File: src/rtl/pwm_pkg.sv
// Shared constants and count-direction type for the multi-channel PWM.
// The direction enum is only used when PWM_MULTI_CENTER_EN is defined.
package pwm_pkg;

    localparam int DEF_WIDTH    = 8;
    localparam int DEF_CHANNELS = 4;

    typedef enum logic {
        UP   = 1'b0,
        DOWN = 1'b1
    } dir_t;

endpackage

File: src/rtl/pwm_channel.sv
// One PWM channel: duty shadow/active pair and registered compare output.
// The active duty only changes on the shared wrap strobe.
module pwm_channel
    import pwm_pkg::*;
#(
    parameter int WIDTH = DEF_WIDTH
) (
    input  logic             clk,
    input  logic             rst,
    input  logic             load,
    input  logic             wrap,
    input  logic [WIDTH-1:0] duty,
    input  logic [WIDTH-1:0] cnt,
    output logic             out
);

    logic [WIDTH-1:0] duty_sh;
    logic [WIDTH-1:0] duty_act;

    always_ff @(posedge clk or posedge rst) begin
        if (rst) begin
            duty_sh  <= '0;
            duty_act <= '0;
            out      <= 1'b0;
        end else begin
            if (load)
                duty_sh <= duty;
            // a load landing on the wrap clock bypasses the shadow
            if (wrap)
                duty_act <= load ? duty : duty_sh;
            out <= (duty_act > cnt);
        end
    end

endmodule

File: src/rtl/pwm_multi.sv
// Multi-channel PWM with shared counter and glitch-free shadowed updates.
// Define PWM_MULTI_CENTER_EN for centre-aligned (up/down) counting.
module pwm_multi
    import pwm_pkg::*;
#(
    parameter int WIDTH    = DEF_WIDTH,
    parameter int CHANNELS = DEF_CHANNELS
) (
    input  logic                      clk,
    input  logic                      rst,
    input  logic [WIDTH-1:0]          period,
    input  logic [CHANNELS*WIDTH-1:0] duty,
    input  logic                      load,
    output logic [CHANNELS-1:0]       out,
    output logic                      sync,
    output logic                      pend
);

    logic [WIDTH-1:0] cnt;
    logic [WIDTH-1:0] cnt_nxt;
    logic [WIDTH-1:0] per_act;
    logic [WIDTH-1:0] per_sh;
    logic             wrap;

`ifdef PWM_MULTI_CENTER_EN
    dir_t dir;
    dir_t dir_nxt;

    // wrap marks the last clock before the cnt=0 that starts counting up
    always_comb begin
        wrap    = 1'b0;
        cnt_nxt = cnt;
        dir_nxt = dir;
        if (dir == UP) begin
            if (cnt == per_act) begin
                if (per_act <= WIDTH'(1)) begin
                    wrap    = 1'b1;
                    cnt_nxt = '0;
                end else begin
                    dir_nxt = DOWN;
                    cnt_nxt = cnt - WIDTH'(1);
                end
            end else begin
                cnt_nxt = cnt + WIDTH'(1);
            end
        end else begin
            if (cnt == WIDTH'(1)) begin
                wrap    = 1'b1;
                cnt_nxt = '0;
                dir_nxt = UP;
            end else begin
                cnt_nxt = cnt - WIDTH'(1);
            end
        end
    end

    always_ff @(posedge clk or posedge rst) begin
        if (rst)
            dir <= UP;
        else
            dir <= dir_nxt;
    end
`else
    always_comb begin
        wrap    = (cnt == per_act);
        cnt_nxt = wrap ? '0 : cnt + WIDTH'(1);
    end
`endif

    always_ff @(posedge clk or posedge rst) begin
        if (rst) begin
            cnt     <= '0;
            per_act <= '1;
            per_sh  <= '1;
            pend    <= 1'b0;
            sync    <= 1'b0;
        end else begin
            cnt <= cnt_nxt;
            if (load)
                per_sh <= period;
            if (wrap)
                per_act <= load ? period : per_sh;
            pend <= wrap ? 1'b0 : (pend | load);
            sync <= (cnt == '0);
        end
    end

    for (genvar i = 0; i < CHANNELS; i++) begin : g_ch
        pwm_channel #(
            .WIDTH(WIDTH)
        ) u_ch (
            .clk  (clk),
            .rst  (rst),
            .load (load),
            .wrap (wrap),
            .duty (duty[i*WIDTH +: WIDTH]),
            .cnt  (cnt),
            .out  (out[i])
        );
    end

endmodule

File: config.mk
export PLATFORM = asap7
export DESIGN_NAME = pwm_multi
export DESIGN_NICKNAME = d
export VERILOG_FILES = /design/src/rtl/pwm_pkg.sv /design/src/rtl/pwm_channel.sv /design/src/rtl/pwm_multi.sv
export SDC_FILE = /design/constraint.sdc
export NUM_CORES = 1
export LEC_CHECK = 0
export BUFFER_PORTS_ARGS = -buffer_cell BUFx2_ASAP7_75t_R
export CORE_MARGIN = 1
export CORE_UTILIZATION = 30
export CORNER = BC
export CTS_CLUSTER_SIZE = 12
export DETAILED_ROUTE_END_ITERATION = 8
export HOLD_SLACK_MARGIN = 6.0
export PLACE_DENSITY = 0.47
export SYNTH_ARGS = -nofsm -noshare
export SYNTH_HDL_FRONTEND = slang
export SYNTH_SLANG_ARGS = --single-unit
File: constraint.sdc
# times in ps, capacitances in fF
create_clock -name clk -period 340 [get_ports clk]
set_clock_uncertainty 5 [all_clocks]
set_input_delay 34 -clock clk [delete_from_list [all_inputs] [get_ports clk]]
set_output_delay 34 -clock clk [all_outputs]
set_load 5 [all_outputs]
==> summary.txt, run 1 <==
Timing
  – Final WS setup: 55.8 ps
  – Fin crit period: 284 ps
  – Endpoints failing hold: 0
  – Post-Route Setup TNS: 0 ps
  – Fin. max-slew vios: 0
  – Final setup vio count: 0
  – Slew Limit Headroom: 60.8%
  – RSZ-0062 raised after global routing: false
  – Slew @ Worst Pin: 125 ps
  – Final Cycle Share: 83.6%
  – Fmax: 3520 MHz

Logic synthesis
  – Ys async rst share: 100%
  – Mean post-synth cell area: 0.165 µm²
  – Library cells used by synthesis: 31
  – Seq/Total Area, Yosys: 51.3%
  – Cell Area, Synth: 69.4 µm²
  – Register bit total from synthesis: 94
  – Post-synth top flop: DFFASRHQNx1
  – Synth warnings: 1
  – Cells after Synth: 420

Pwr
  – Worst IR Drop VDD: 0.00509 V
  – PwrDens: 22200 nW/µm²
  – Total Power: 1910 µW
  – Lkg Pwr: 0.0406 µW

Floorplan
  – Die Span Y: 17.2 µm
  – Die area: 296 µm²
  – FP Rows: 56
  – Core Footprint: 229 µm²
  – Top Ports: 49
  – Die width: 17.2 µm
  – Initial core utilization: 30.2%

CTS
  – CTS sink cnt: 94
  – Deepest clock path buffer count: 2
  – CTS resizes: 0
  – Clock Pin Slew Worst Setup and Hold Paths: 21 ps
  – H-tree depth: 3
  – Clk root buf: BUFx4
  – CTS buffer count: 9
  – TritonCTS clock tree: done
  – Clk Latency, worst-skew pair: 50 ps

Outcome
  – Outcome: complete, no violations

Route
  – Avg WL per Cell: 1.69 µm
  – Via count: 4430
  – Vias per inst: 5.91
  – Pre-antenna DRT Iters: 4
  – Detail Route Antenna Nets: 0
  – DRT iter0 DRCs: 102
  – Final wirelength: 1.27 mm
  – DRC: 0

Worst setup path
  – Setup CP Type: register to register
  – Endpoint type of the worst setup path: register
  – Critical path required time: 370 ps
  – CP arrival: 314 ps
  – CP Launch Type: register
  – CP max FO: 65

Placement
  – GP Congestion: 0.547
  – IO buf count: 48
  – HPWL Detailed: 886 µm
  – DP Worst Slack: 77.7 ps

Final layout
  – ANT cells: 0
  – Area growth from synthesis to layout: 24.3%
  – Fill cell total of the finished layout: 1152
  – Core Util, Final: 37.6%
  – # nets final: 676
  – Share of cells above drive strength 1: 41.4%

GRT
  – Vias in the first global route: 4337
  – GRT Overall Usage: 5.48%
  – Overflow after GRT: 0
  – M3 GRT Util: 10.6%
  – M2 Usage GRT: 13.0%
  – Largest net degree at the start of global routing: 82
  – M4 usage: 1.78%
  – Global route hottest layer: M2
  – First-pass GRT wire length: 2.11 mm

Job
  – Maxcap violations: 0

Hold path
  – Worst Hold Class: input pin to register
[synthesized netlist by cell type (4+ instances only)]
| cell | instances | area (µm²) |
|---|---|---|
| NAND2x1 | 46 | 4.02 |
| INVx1 | 19 | 0.831 |
| AO21x1 | 43 | 3.76 |
| OAI21x1 | 4 | 0.467 |
| XNOR2x2 | 17 | 2.73 |
| OA22x2 | 8 | 1.17 |
| OR4x1 | 4 | 0.408 |
| OA211x2 | 4 | 0.467 |
| XOR2x2 | 24 | 3.85 |
| DFFASRHQNx1 | 94 | 35.6 |
| BUFx2 | 21 | 1.53 |
| AO221x1 | 6 | 0.875 |
| NOR2x1 | 40 | 3.50 |
| OA21x2 | 45 | 4.59 |
| BUFx6f | 7 | 1.02 |
| AND3x1 | 5 | 0.437 |
[through the flow]
| step | cells | hold slack [ps] | cell area [µm²] |
|---|---|---|---|
| global route | 750 | 11.3 | 86.2 |
| floorplan | 513 | 32.7 | 73.5 |
| global placement | 652 | 43.3 | 78.1 |
| finish | 750 | 14.7 | 86.2 |
| detailed placement | 652 | 43.2 | 78.1 |
| CTS | 750 | 12.8 | 86.2 |
[final timing paths]
| check | from | end | slack [ps] | cells after the start |
|---|---|---|---|---|
| setup reg to reg | cnt[6] | g_ch[3].u_ch.duty_act[2] | 56 | 6 |
| max in group asynchronous | rst | per_act[7] | 223 | 5 |
| min in group asynchronous | rst | cnt[3] | 20 | 4 |
| setup / recovery | cnt[6] | g_ch[3].u_ch.duty_act[2] | 56 | 6 |
| hold reg to reg | g_ch[3].u_ch.duty_sh[4] | g_ch[3].u_ch.duty_sh[4] | 43 | 2 |
| hold / removal | period[7] | per_sh[7] | 15 | 4 |
[cell families (layout without fill, tap and decap cells)]
kind of cell	Yosys count	count (layout)	synth area share, %
flops	94	94	51.3
simple gates	113	113	14.6
compound gates	118	118	18.1
other cells	1	94	0.0630
xor+xnor	42	42	9.73
fa+ha+maj	2	2	0.378
buf+inv	50	175	5.76
[power breakdown]
part	switching (µW)	leakage, µW	internal (µW)
combinational	328	0.0278	553
clock	136	0.00177	154
sequential	168	0.0111	575
[state kept, by name, summed over array words and instances, names as in the netlist]
register            count
sync                    1
pend                    1
cnt                     8
g_ch.u_ch.out           4
per_act                 8
per_sh                  8
g_ch.u_ch.duty_act     32
g_ch.u_ch.duty_sh      32
[cells in the final DEF, fill, tap and decap left out, types with 2 or more instances in the layout]
cell / count
AOI22x1: 2
DFFASRHQNx1: 94
XNOR2x2: 17
OAI21x1: 4
AOI221x1: 2
AND4x1: 3
AND3x1: 5
BUFx12: 3
AO21x1: 43
OR5x1: 2
INVx1: 18
AND2x2: 3
OR4x1: 4
OR3x1: 3
BUFx8: 2
NOR2x1: 40
AND5x1: 3
OA211x2: 4
XOR2x2: 24
TIEHIx1: 94
OAI22x1: 2
MAJx2: 2
OA21x2: 45
NAND2x1: 46
OR2x2: 3
AOI21x1: 2
OA22x2: 8
BUFx3: 7
AO221x1: 6
BUFx2: 131
BUFx6f: 3
BUFx4: 9
[critical path, cell delays in order (launching register included)]
cell and delay (ps):
DFFASRHQNx1 72, XOR2x1 30, OR4x1 27, OR5x2 35, BUFx6f 27, NAND2x1 21, OA21x2 18
[metal layers]
layer	wire length, µm	share of wire [%]	vias to the layer above
M3	620	49	130
M7	0	0	-
M1	-	-	1734
M6	0	0	0
M5	30	2.4	0
M4	56	4.4	35
M2	562	44	2531
[cell type report]
class,instances,area [µm²],share of cell area (%)
sequential,94,35.6,41.3
multi-input combinational,275,29.7,34.5
timing repair buffer,140,10.5,12.2
tie,94,4.11,4.77
tap,112,3.27,3.79
clock buffer,15,2.04,2.37
inverter,19,0.846,0.981
clock inverter,1,0.0729,0.0845
[what timing repair did]
item | CTS | global route
setup buffers | 0 | 0
hold endpoints to repair | 58 | 0
hold buffers | 82 | 0
Note: power is estimated with default switching activity, not from simulation.
==> run 2, diff against run 1 <==
--- a/config.mk
+++ b/config.mk
@@ -12,7 +12,7 @@
 export CTS_CLUSTER_SIZE = 12
 export DETAILED_ROUTE_END_ITERATION = 8
 export HOLD_SLACK_MARGIN = 6.0
-export PLACE_DENSITY = 0.47
+export PLACE_DENSITY = 0.49
 export SYNTH_ARGS = -nofsm -noshare
 export SYNTH_HDL_FRONTEND = slang
 export SYNTH_SLANG_ARGS = --single-unit
==> constraint.sdc (replaced) <==
# times in ps, capacitances in fF
create_clock -name clk -period 233 [get_ports clk]
set_clock_uncertainty 5 [all_clocks]
set_input_delay 23.3 -clock clk [delete_from_list [all_inputs] [get_ports clk]]
set_output_delay 23.3 -clock clk [all_outputs]
set_load 5 [all_outputs]
==> summary.txt, run 2 (synthesized netlist as in run 1, its figures left out) <==
Floorplan
  – Initial core utilization: 30.2% (unchanged)
  – Top Ports: 49 (unchanged)
  – Die Span Y: 17.2 µm (unchanged)
  – Die area: 296 µm² (unchanged)
  – Core Footprint: 229 µm² (unchanged)
  – FP Rows: 56 (unchanged)
  – Die width: 17.2 µm (unchanged)

Timing
  – Endpoints failing hold: 0 (unchanged)
  – Slew @ Worst Pin: 113 ps (was 125 ps)
  – Fin crit period: 233 ps (was 284 ps)
  – Fmax: 4290 MHz (was 3520 MHz)
  – RSZ-0062 raised after global routing: true (was false)
  – Slew Limit Headroom: 64.5% (was 60.8%)
  – Final setup vio count: 0 (unchanged)
  – Final Cycle Share: 99.9% (was 83.6%)
  – Final WS setup: 0.133 ps (was 55.8 ps)
  – WHS: 14.7 ps (about the same)
  – Post-Route Setup TNS: 0 ps (unchanged)
  – Fin. max-slew vios: 0 (unchanged)

Worst setup path
  – Worst-path cell with the longest stage delay: DFFASRHQNx1 (unchanged)
  – WP depth: 7 (was 6)
  – Worst R2R Path Depth: 7 (was 6)
  – Cell Chain, Critical Path: XOR2x2 -> OR4x1 -> OR5x2 -> BUFx3 -> BUFx16f -> NAND2x1 -> OA21x2 (was XOR2x1 -> OR4x1 -> OR5x2 -> BUFx6f -> NAND2x1 -> OA21x2)
  – CP peak stage delay: 49 ps (was 72 ps)
  – CP Launch Type: register (unchanged)
  – Critical path required time: 263 ps (was 370 ps)
  – CP Buf/Inv Count: 2 (was 1)
  – CP arrival: 263 ps (was 314 ps)
  – CP max FO: 26 (was 65)
  – Setup CP Type: register to register (unchanged)
  – Endpoint type of the worst setup path: register (unchanged)
  – CP delay by family, top: simple AND/OR/NAND/NOR gates (unchanged)

Route
  – Avg WL per Cell: 1.75 µm (was 1.69 µm)
  – DRT iter0 DRCs: 76 (was 102)
  – Detail Route Antenna Nets: 0 (unchanged)
  – Wire length on M4: 74 µm (was 56 µm)
  – DRC: 0 (unchanged)
  – M3 WL: 700 µm (was 620 µm)
  – Vias per inst: 5.90 (was 5.91)
  – Via count: 4751 (was 4430)
  – M2 wire length: 612 µm (was 562 µm)
  – Pre-antenna DRT Iters: 4 (unchanged)
  – Final wirelength: 1.41 mm (was 1.27 mm)

Outcome
  – Outcome: complete, no violations (unchanged)

CTS
  – CTS sink cnt: 94 (unchanged)
  – Clk Latency, worst-skew pair: 49 ps (was 50 ps)
  – Clk root buf: BUFx4 (unchanged)
  – H-tree depth: 3 (unchanged)
  – CTS buffer count: 9 (unchanged)
  – Clock Pin Slew Worst Setup and Hold Paths: 21 ps (about the same)
  – Deepest clock path buffer count: 2 (unchanged)
  – TritonCTS clock tree: done (unchanged)

Pwr
  – Lkg Pwr: 0.0475 µW (was 0.0406 µW)
  – PwrDens: 31000 nW/µm² (was 22200 nW/µm²)
  – Worst IR Drop VDD: 0.00665 V (was 0.00509 V)

Final layout
  – Most frequent cells in the layout: 171 x BUFx2, 94 x DFFASRHQNx1, 94 x TIEHIx1 (was 131 x BUFx2, 94 x DFFASRHQNx1, 94 x TIEHIx1)
  – Share of cells above drive strength 1: 47.6% (was 41.4%)
  – ANT cells: 0 (unchanged)
  – Top flop regs: g_ch.u_ch.duty_act (32), g_ch.u_ch.duty_sh (32) (unchanged)
  – # nets final: 731 (was 676)
  – Final instance area: 92.1 µm² (was 86.2 µm²)
  – Core Util, Final: 40.1% (was 37.6%)
  – Most common cell after layout, fill and taps aside: BUFx2 (unchanged)
  – Area growth from synthesis to layout: 32.6% (was 24.3%)

Placement
  – IO buf count: 48 (unchanged)
  – HPWL Detailed: 963 µm (was 886 µm)
  – GP Congestion: 0.544 (was 0.547)
  – Placed inst area: 79.3 µm² (was 78.1 µm²)
  – DP Worst Slack: 12.8 ps (was 77.7 ps)

GRT
  – First-pass GRT wire length: 2.22 mm (was 2.11 mm)
  – Overflow after GRT: 0 (unchanged)
  – GRT Overall Usage: 5.72% (was 5.48%)
  – Vias in the first global route: 4591 (was 4337)
  – Largest net degree at the start of global routing: 53 (was 82)

Hold path
  – Worst Hold Class: input pin to async pin (was input pin to register)

Job
  – Maxcap violations: 0 (unchanged)
[run 2: layout make-up]
type / instances / area [µm²]
Timing Repair Buffer: 195 / 15.9
Clock inverter: 3 / 0.277
Tie cell: 94 / 4.11
Inverter: 19 / 0.846
Multi-Input combinational cell: 275 / 30.4
Clock buffer: 13 / 1.63
Sequential cell: 94 / 35.6
Fill cell: 1145 / 137
Tap cell: 112 / 3.27
[run 2: metal layers]
metal	track usage, %	vias up	part of all wire (%)
M7	0	-	0
M6	0	0	0
M5	0.960	0	1.6
M4	2.05	33	5.3
M3	11.5	172	50
M2	13.5	2701	43
M1	-	1845	-
[run 2: stage by stage]
step | power (µW) | instances
after floorplan | 2240 | 513
after global placement | 2360 | 660
after detailed placement | 2380 | 660
after CTS | 2820 | 797
after global routing | 2950 | 805
final | 2850 | 805
[run 2: path summary, 6_finish.rpt]
kind                            startpoint                       end  slack, ps
min in group clk                   duty[5]   g_ch[0].u_ch.duty_sh[5]         16
max in group asynchronous              rst  g_ch[2].u_ch.duty_act[4]        136
worst min-delay path                   rst   g_ch[0].u_ch.duty_sh[5]         15
worst max register to register      cnt[5]                per_act[6]        0.1
worst min register to register        pend                      pend         45
worst max-delay path                cnt[5]                per_act[6]        0.1
[run 2: tightest hold or removal path, stage by stage]
cell   delay, ps
BUFx2         10
BUFx2         12
BUFx2         13
INVx2         37
[run 2: power breakdown]
part | internal, µW | total, µW | switching [µW] | leakage (µW)
logic | 864 | 1380 | 519 | 0.0349
clock network | 184 | 388 | 205 | 0.00155
registers | 839 | 1080 | 240 | 0.0111
total | 1890 | 2850 | 964 | 0.0475
[run 2: what timing repair did]
action / 4_1_cts / 5_1_grt
setup buffers: 0 / 3
hold endpoints to repair: 90 / 1
endpoints found under the setup margin: 0 / 26
hold buffers: 121 / 1
gates resized for setup: 0 / 15
==> run 3, diff against run 2 <==
--- a/config.mk
+++ b/config.mk
@@ -5,6 +5,7 @@
 export SDC_FILE = /design/constraint.sdc
 export NUM_CORES = 1
 export LEC_CHECK = 0
+export ABC_AREA = 1
 export BUFFER_PORTS_ARGS = -buffer_cell BUFx2_ASAP7_75t_R
 export CORE_MARGIN = 1
 export CORE_UTILIZATION = 30
@@ -12,7 +13,7 @@
 export CTS_CLUSTER_SIZE = 12
 export DETAILED_ROUTE_END_ITERATION = 8
 export HOLD_SLACK_MARGIN = 6.0
-export PLACE_DENSITY = 0.49
+export PLACE_DENSITY = 0.48
 export SYNTH_ARGS = -nofsm -noshare
 export SYNTH_HDL_FRONTEND = slang
 export SYNTH_SLANG_ARGS = --single-unit
==> summary.txt, run 3 <==
Outcome
  – Outcome: complete, no violations (unchanged)

Logic synthesis
  – Register bit total from synthesis: 94 (unchanged)
  – XOR/XNOR Fraction of Synth Area: 6.45% (was 9.73%)
  – Cell taking the most area after synthesis: DFFASRHQNx1 (unchanged)
  – Yosys top cell area share: 46.9% (was 51.3%)
  – Post-synthesis compound-gate area fraction: 17.4% (was 18.1%)
  – Most common cell in the netlist: NAND2x1 (was DFFASRHQNx1)
  – Area share of and/or/nand/nor cells after synthesis: 18.8% (was 14.6%)
  – Post-synth top flop: DFFASRHQNx1 (unchanged)
  – Ys async rst share: 100% (unchanged)
  – Main combinational cell family by area after synthesis: simple AND/OR/NAND/NOR gates (was compound AO/OA/AOI/OAI gates)
  – Cells after Synth: 531 (was 420)
  – Top cells by area, synth: DFFASRHQNx1 47%, NAND2x1 11%, OAI21x1 7.2% (was DFFASRHQNx1 51%, OA21x2 6.6%, NAND2x1 5.8%)
  – Top post-synthesis cells by count: 99 x NAND2x1, 94 x DFFASRHQNx1, 89 x INVx1 (was 94 x DFFASRHQNx1, 46 x NAND2x1, 45 x OA21x2)
  – Post-synthesis adder-cell area fraction: 1.38% (was 0.378%)
  – Synth warnings: 1 (unchanged)
  – Seq/Total Area, Yosys: 46.9% (was 51.3%)
  – Cell Area, Synth: 75.9 µm² (was 69.4 µm²)
  – Library cells used by synthesis: 27 (was 31)
  – Mean post-synth cell area: 0.143 µm² (was 0.165 µm²)

Timing
  – RSZ-0062 raised after global routing: false (was true)
  – Fmax: 4920 MHz (was 4290 MHz)
  – Fin. max-slew vios: 0 (unchanged)
  – Slew Limit Headroom: 67.2% (was 64.5%)
  – Fin crit period: 203 ps (was 233 ps)
  – Endpoints failing hold: 0 (unchanged)
  – Post-Route Setup TNS: 0 ps (unchanged)
  – Slew @ Worst Pin: 105 ps (was 113 ps)
  – Final setup vio count: 0 (unchanged)
  – Final Cycle Share: 87.3% (was 99.9%)
  – Final WS setup: 29.7 ps (was 0.133 ps)

Route
  – DRC: 0 (unchanged)
  – Final wirelength: 1.41 mm (about the same)
  – Detail Route Antenna Nets: 0 (unchanged)
  – Pre-antenna DRT Iters: 4 (unchanged)
  – Vias per inst: 5.66 (was 5.90)
  – Avg WL per Cell: 1.60 µm (was 1.75 µm)
  – DRT iter0 DRCs: 91 (was 76)
  – Via count: 4966 (was 4751)

Floorplan
  – Die area: 321 µm² (was 296 µm²)
  – Top Ports: 49 (unchanged)
  – Die width: 17.9 µm (was 17.2 µm)
  – FP Rows: 58 (was 56)
  – Core Footprint: 249 µm² (was 229 µm²)
  – Die Span Y: 17.9 µm (was 17.2 µm)
  – Initial core utilization: 30.5% (was 30.2%)

CTS
  – Clk root buf: BUFx4 (unchanged)
  – TritonCTS clock tree: done (unchanged)
  – CTS buffer count: 9 (unchanged)
  – CTS sink cnt: 94 (unchanged)
  – Deepest clock path buffer count: 2 (unchanged)
  – H-tree depth: 3 (unchanged)
  – Clock Pin Slew Worst Setup and Hold Paths: 22 ps (was 21 ps)
  – Clk Latency, worst-skew pair: 51 ps (was 49 ps)

Final layout
  – ANT cells: 0 (unchanged)
  – Most frequent cells in the layout: 130 x BUFx2, 99 x NAND2x1, 94 x DFFASRHQNx1, 94 x TIEHIx1, 88 x INVx1 (was 171 x BUFx2, 94 x DFFASRHQNx1, 94 x TIEHIx1)
  – Top flop regs: g_ch.u_ch.duty_act (32), g_ch.u_ch.duty_sh (32) (unchanged)
  – # nets final: 800 (was 731)
  – Share of cells above drive strength 1: 33.1% (was 47.6%)
  – Most common cell after layout, fill and taps aside: BUFx2 (unchanged)
  – Area growth from synthesis to layout: 24.4% (was 32.6%)

GRT
  – First-pass GRT wire length: 2.33 mm (was 2.22 mm)
  – Overflow after GRT: 0 (unchanged)
  – Largest net degree at the start of global routing: 54 (was 53)
  – GRT Overall Usage: 5.63% (was 5.72%)
  – Vias in the first global route: 4957 (was 4591)

Worst setup path
  – Setup CP Type: register to register (unchanged)
  – Critical path required time: 264 ps (was 263 ps)
  – R2r setup slk: 30 ps (was 0.1 ps)
  – R2r startpoint: cnt[4] (was cnt[5])
  – CP arrival: 235 ps (was 263 ps)
  – R2R Path End: g_ch[0].u_ch.out (was per_act[6])
  – Worst R2R Path Depth: 9 (was 7)
  – CP Launch Type: register (unchanged)
  – Endpoint type of the worst setup path: register (unchanged)
  – CP max FO: 9 (was 26)

Pwr
  – Lkg Pwr: 0.0516 µW (was 0.0475 µW)
  – PwrDens: 11100 nW/µm² (was 31000 nW/µm²)
  – Worst IR Drop VDD: 0.00321 V (was 0.00665 V)

Hold path
  – Worst Hold Class: input pin to async pin (unchanged)

Job
  – Maxcap violations: 0 (unchanged)

Placement
  – DP Worst Slack: 33.1 ps (was 12.8 ps)
  – GP Congestion: 0.549 (was 0.544)
  – HPWL Detailed: 1.03 mm (was 963 µm)
  – IO buf count: 48 (unchanged)
-- run 3: through the flow --
step	hold WS (ps)	total power (µW)	std cells	util [%]	instance area, µm²
3_5_place_dp	43.7	658	780	34.8	86.4
4_1_cts	10.8	1060	878	38.0	94.4
6_report	10.7	1050	878	38.0	94.4
5_1_grt	10.0	1090	878	38.0	94.4
2_1_floorplan	31.4	628	624	-	80.0
3_3_place_gp	43.5	657	780	34.8	86.4
-- run 3: repair_timing --
| item | 4_1_cts | 5_1_grt |
|---|---|---|
| endpoints found under the hold margin | 174 | 0 |
| setup buffers | 0 | 0 |
| gates resized for setup | 0 | 0 |
| hold buffers | 82 | 0 |
-- run 3: cell type report --
cell class	count	area, µm²
clock buffer	11	1.33
timing repair buffer	154	11.9
fill	1277	154
tie	94	4.11
sequential	94	35.6
clock inverter	5	0.671
multi-input combinational	314	33.4
tap	116	3.38
inverter	90	3.97
-- run 3: routing by layer --
| layer | wire, µm | vias to the layer above | global-route usage, % |
|---|---|---|---|
| M1 | - | 1981 | - |
| M2 | 592 | 2804 | 13.0 |
| M3 | 701 | 139 | 11.3 |
| M4 | 72 | 36 | 1.33 |
| M5 | 36 | 3 | 1.93 |
| M6 | 0 | 3 | 0 |
| M7 | 1 | - | 0 |
-- run 3: worst max-delay path, stage by stage, from the launching register on --
cell and delay [ps]:
DFFASRHQNx1 51, BUFx3 26, INVx1 23, NOR2x1 17
INVx1 10, NAND3x1 13, NOR2x1 13, INVx1 10
NOR2x1 10, NOR2x1 8
-- run 3: power by group --
| group | internal (µW) | leakage (µW) | switching [µW] |
|---|---|---|---|
| Clock | 157 | 0.00142 | 222 |
| Combinational | 70.0 | 0.0386 | 80.3 |
| Sequential | 514 | 0.0115 | 6.52 |
-- run 3: how the worst max path moves through the flow --
stage	from	endpoint	cells after the start
floorplan	cnt[0]	g_ch[1].u_ch.duty_act[3]	8
global placement	cnt[4]	g_ch[0].u_ch.out	9
detailed placement	cnt[4]	g_ch[0].u_ch.out	9
CTS	cnt[4]	g_ch[0].u_ch.out	9
global route	cnt[4]	g_ch[0].u_ch.out	9
finish	cnt[4]	g_ch[0].u_ch.out	9
-- run 3: logic make-up after synthesis --
family / count (synthesis)
fa+ha+maj: 8
compound gates: 123
flops: 94
buf+inv: 122
other cells: 1
xor+xnor: 30
simple gates: 153
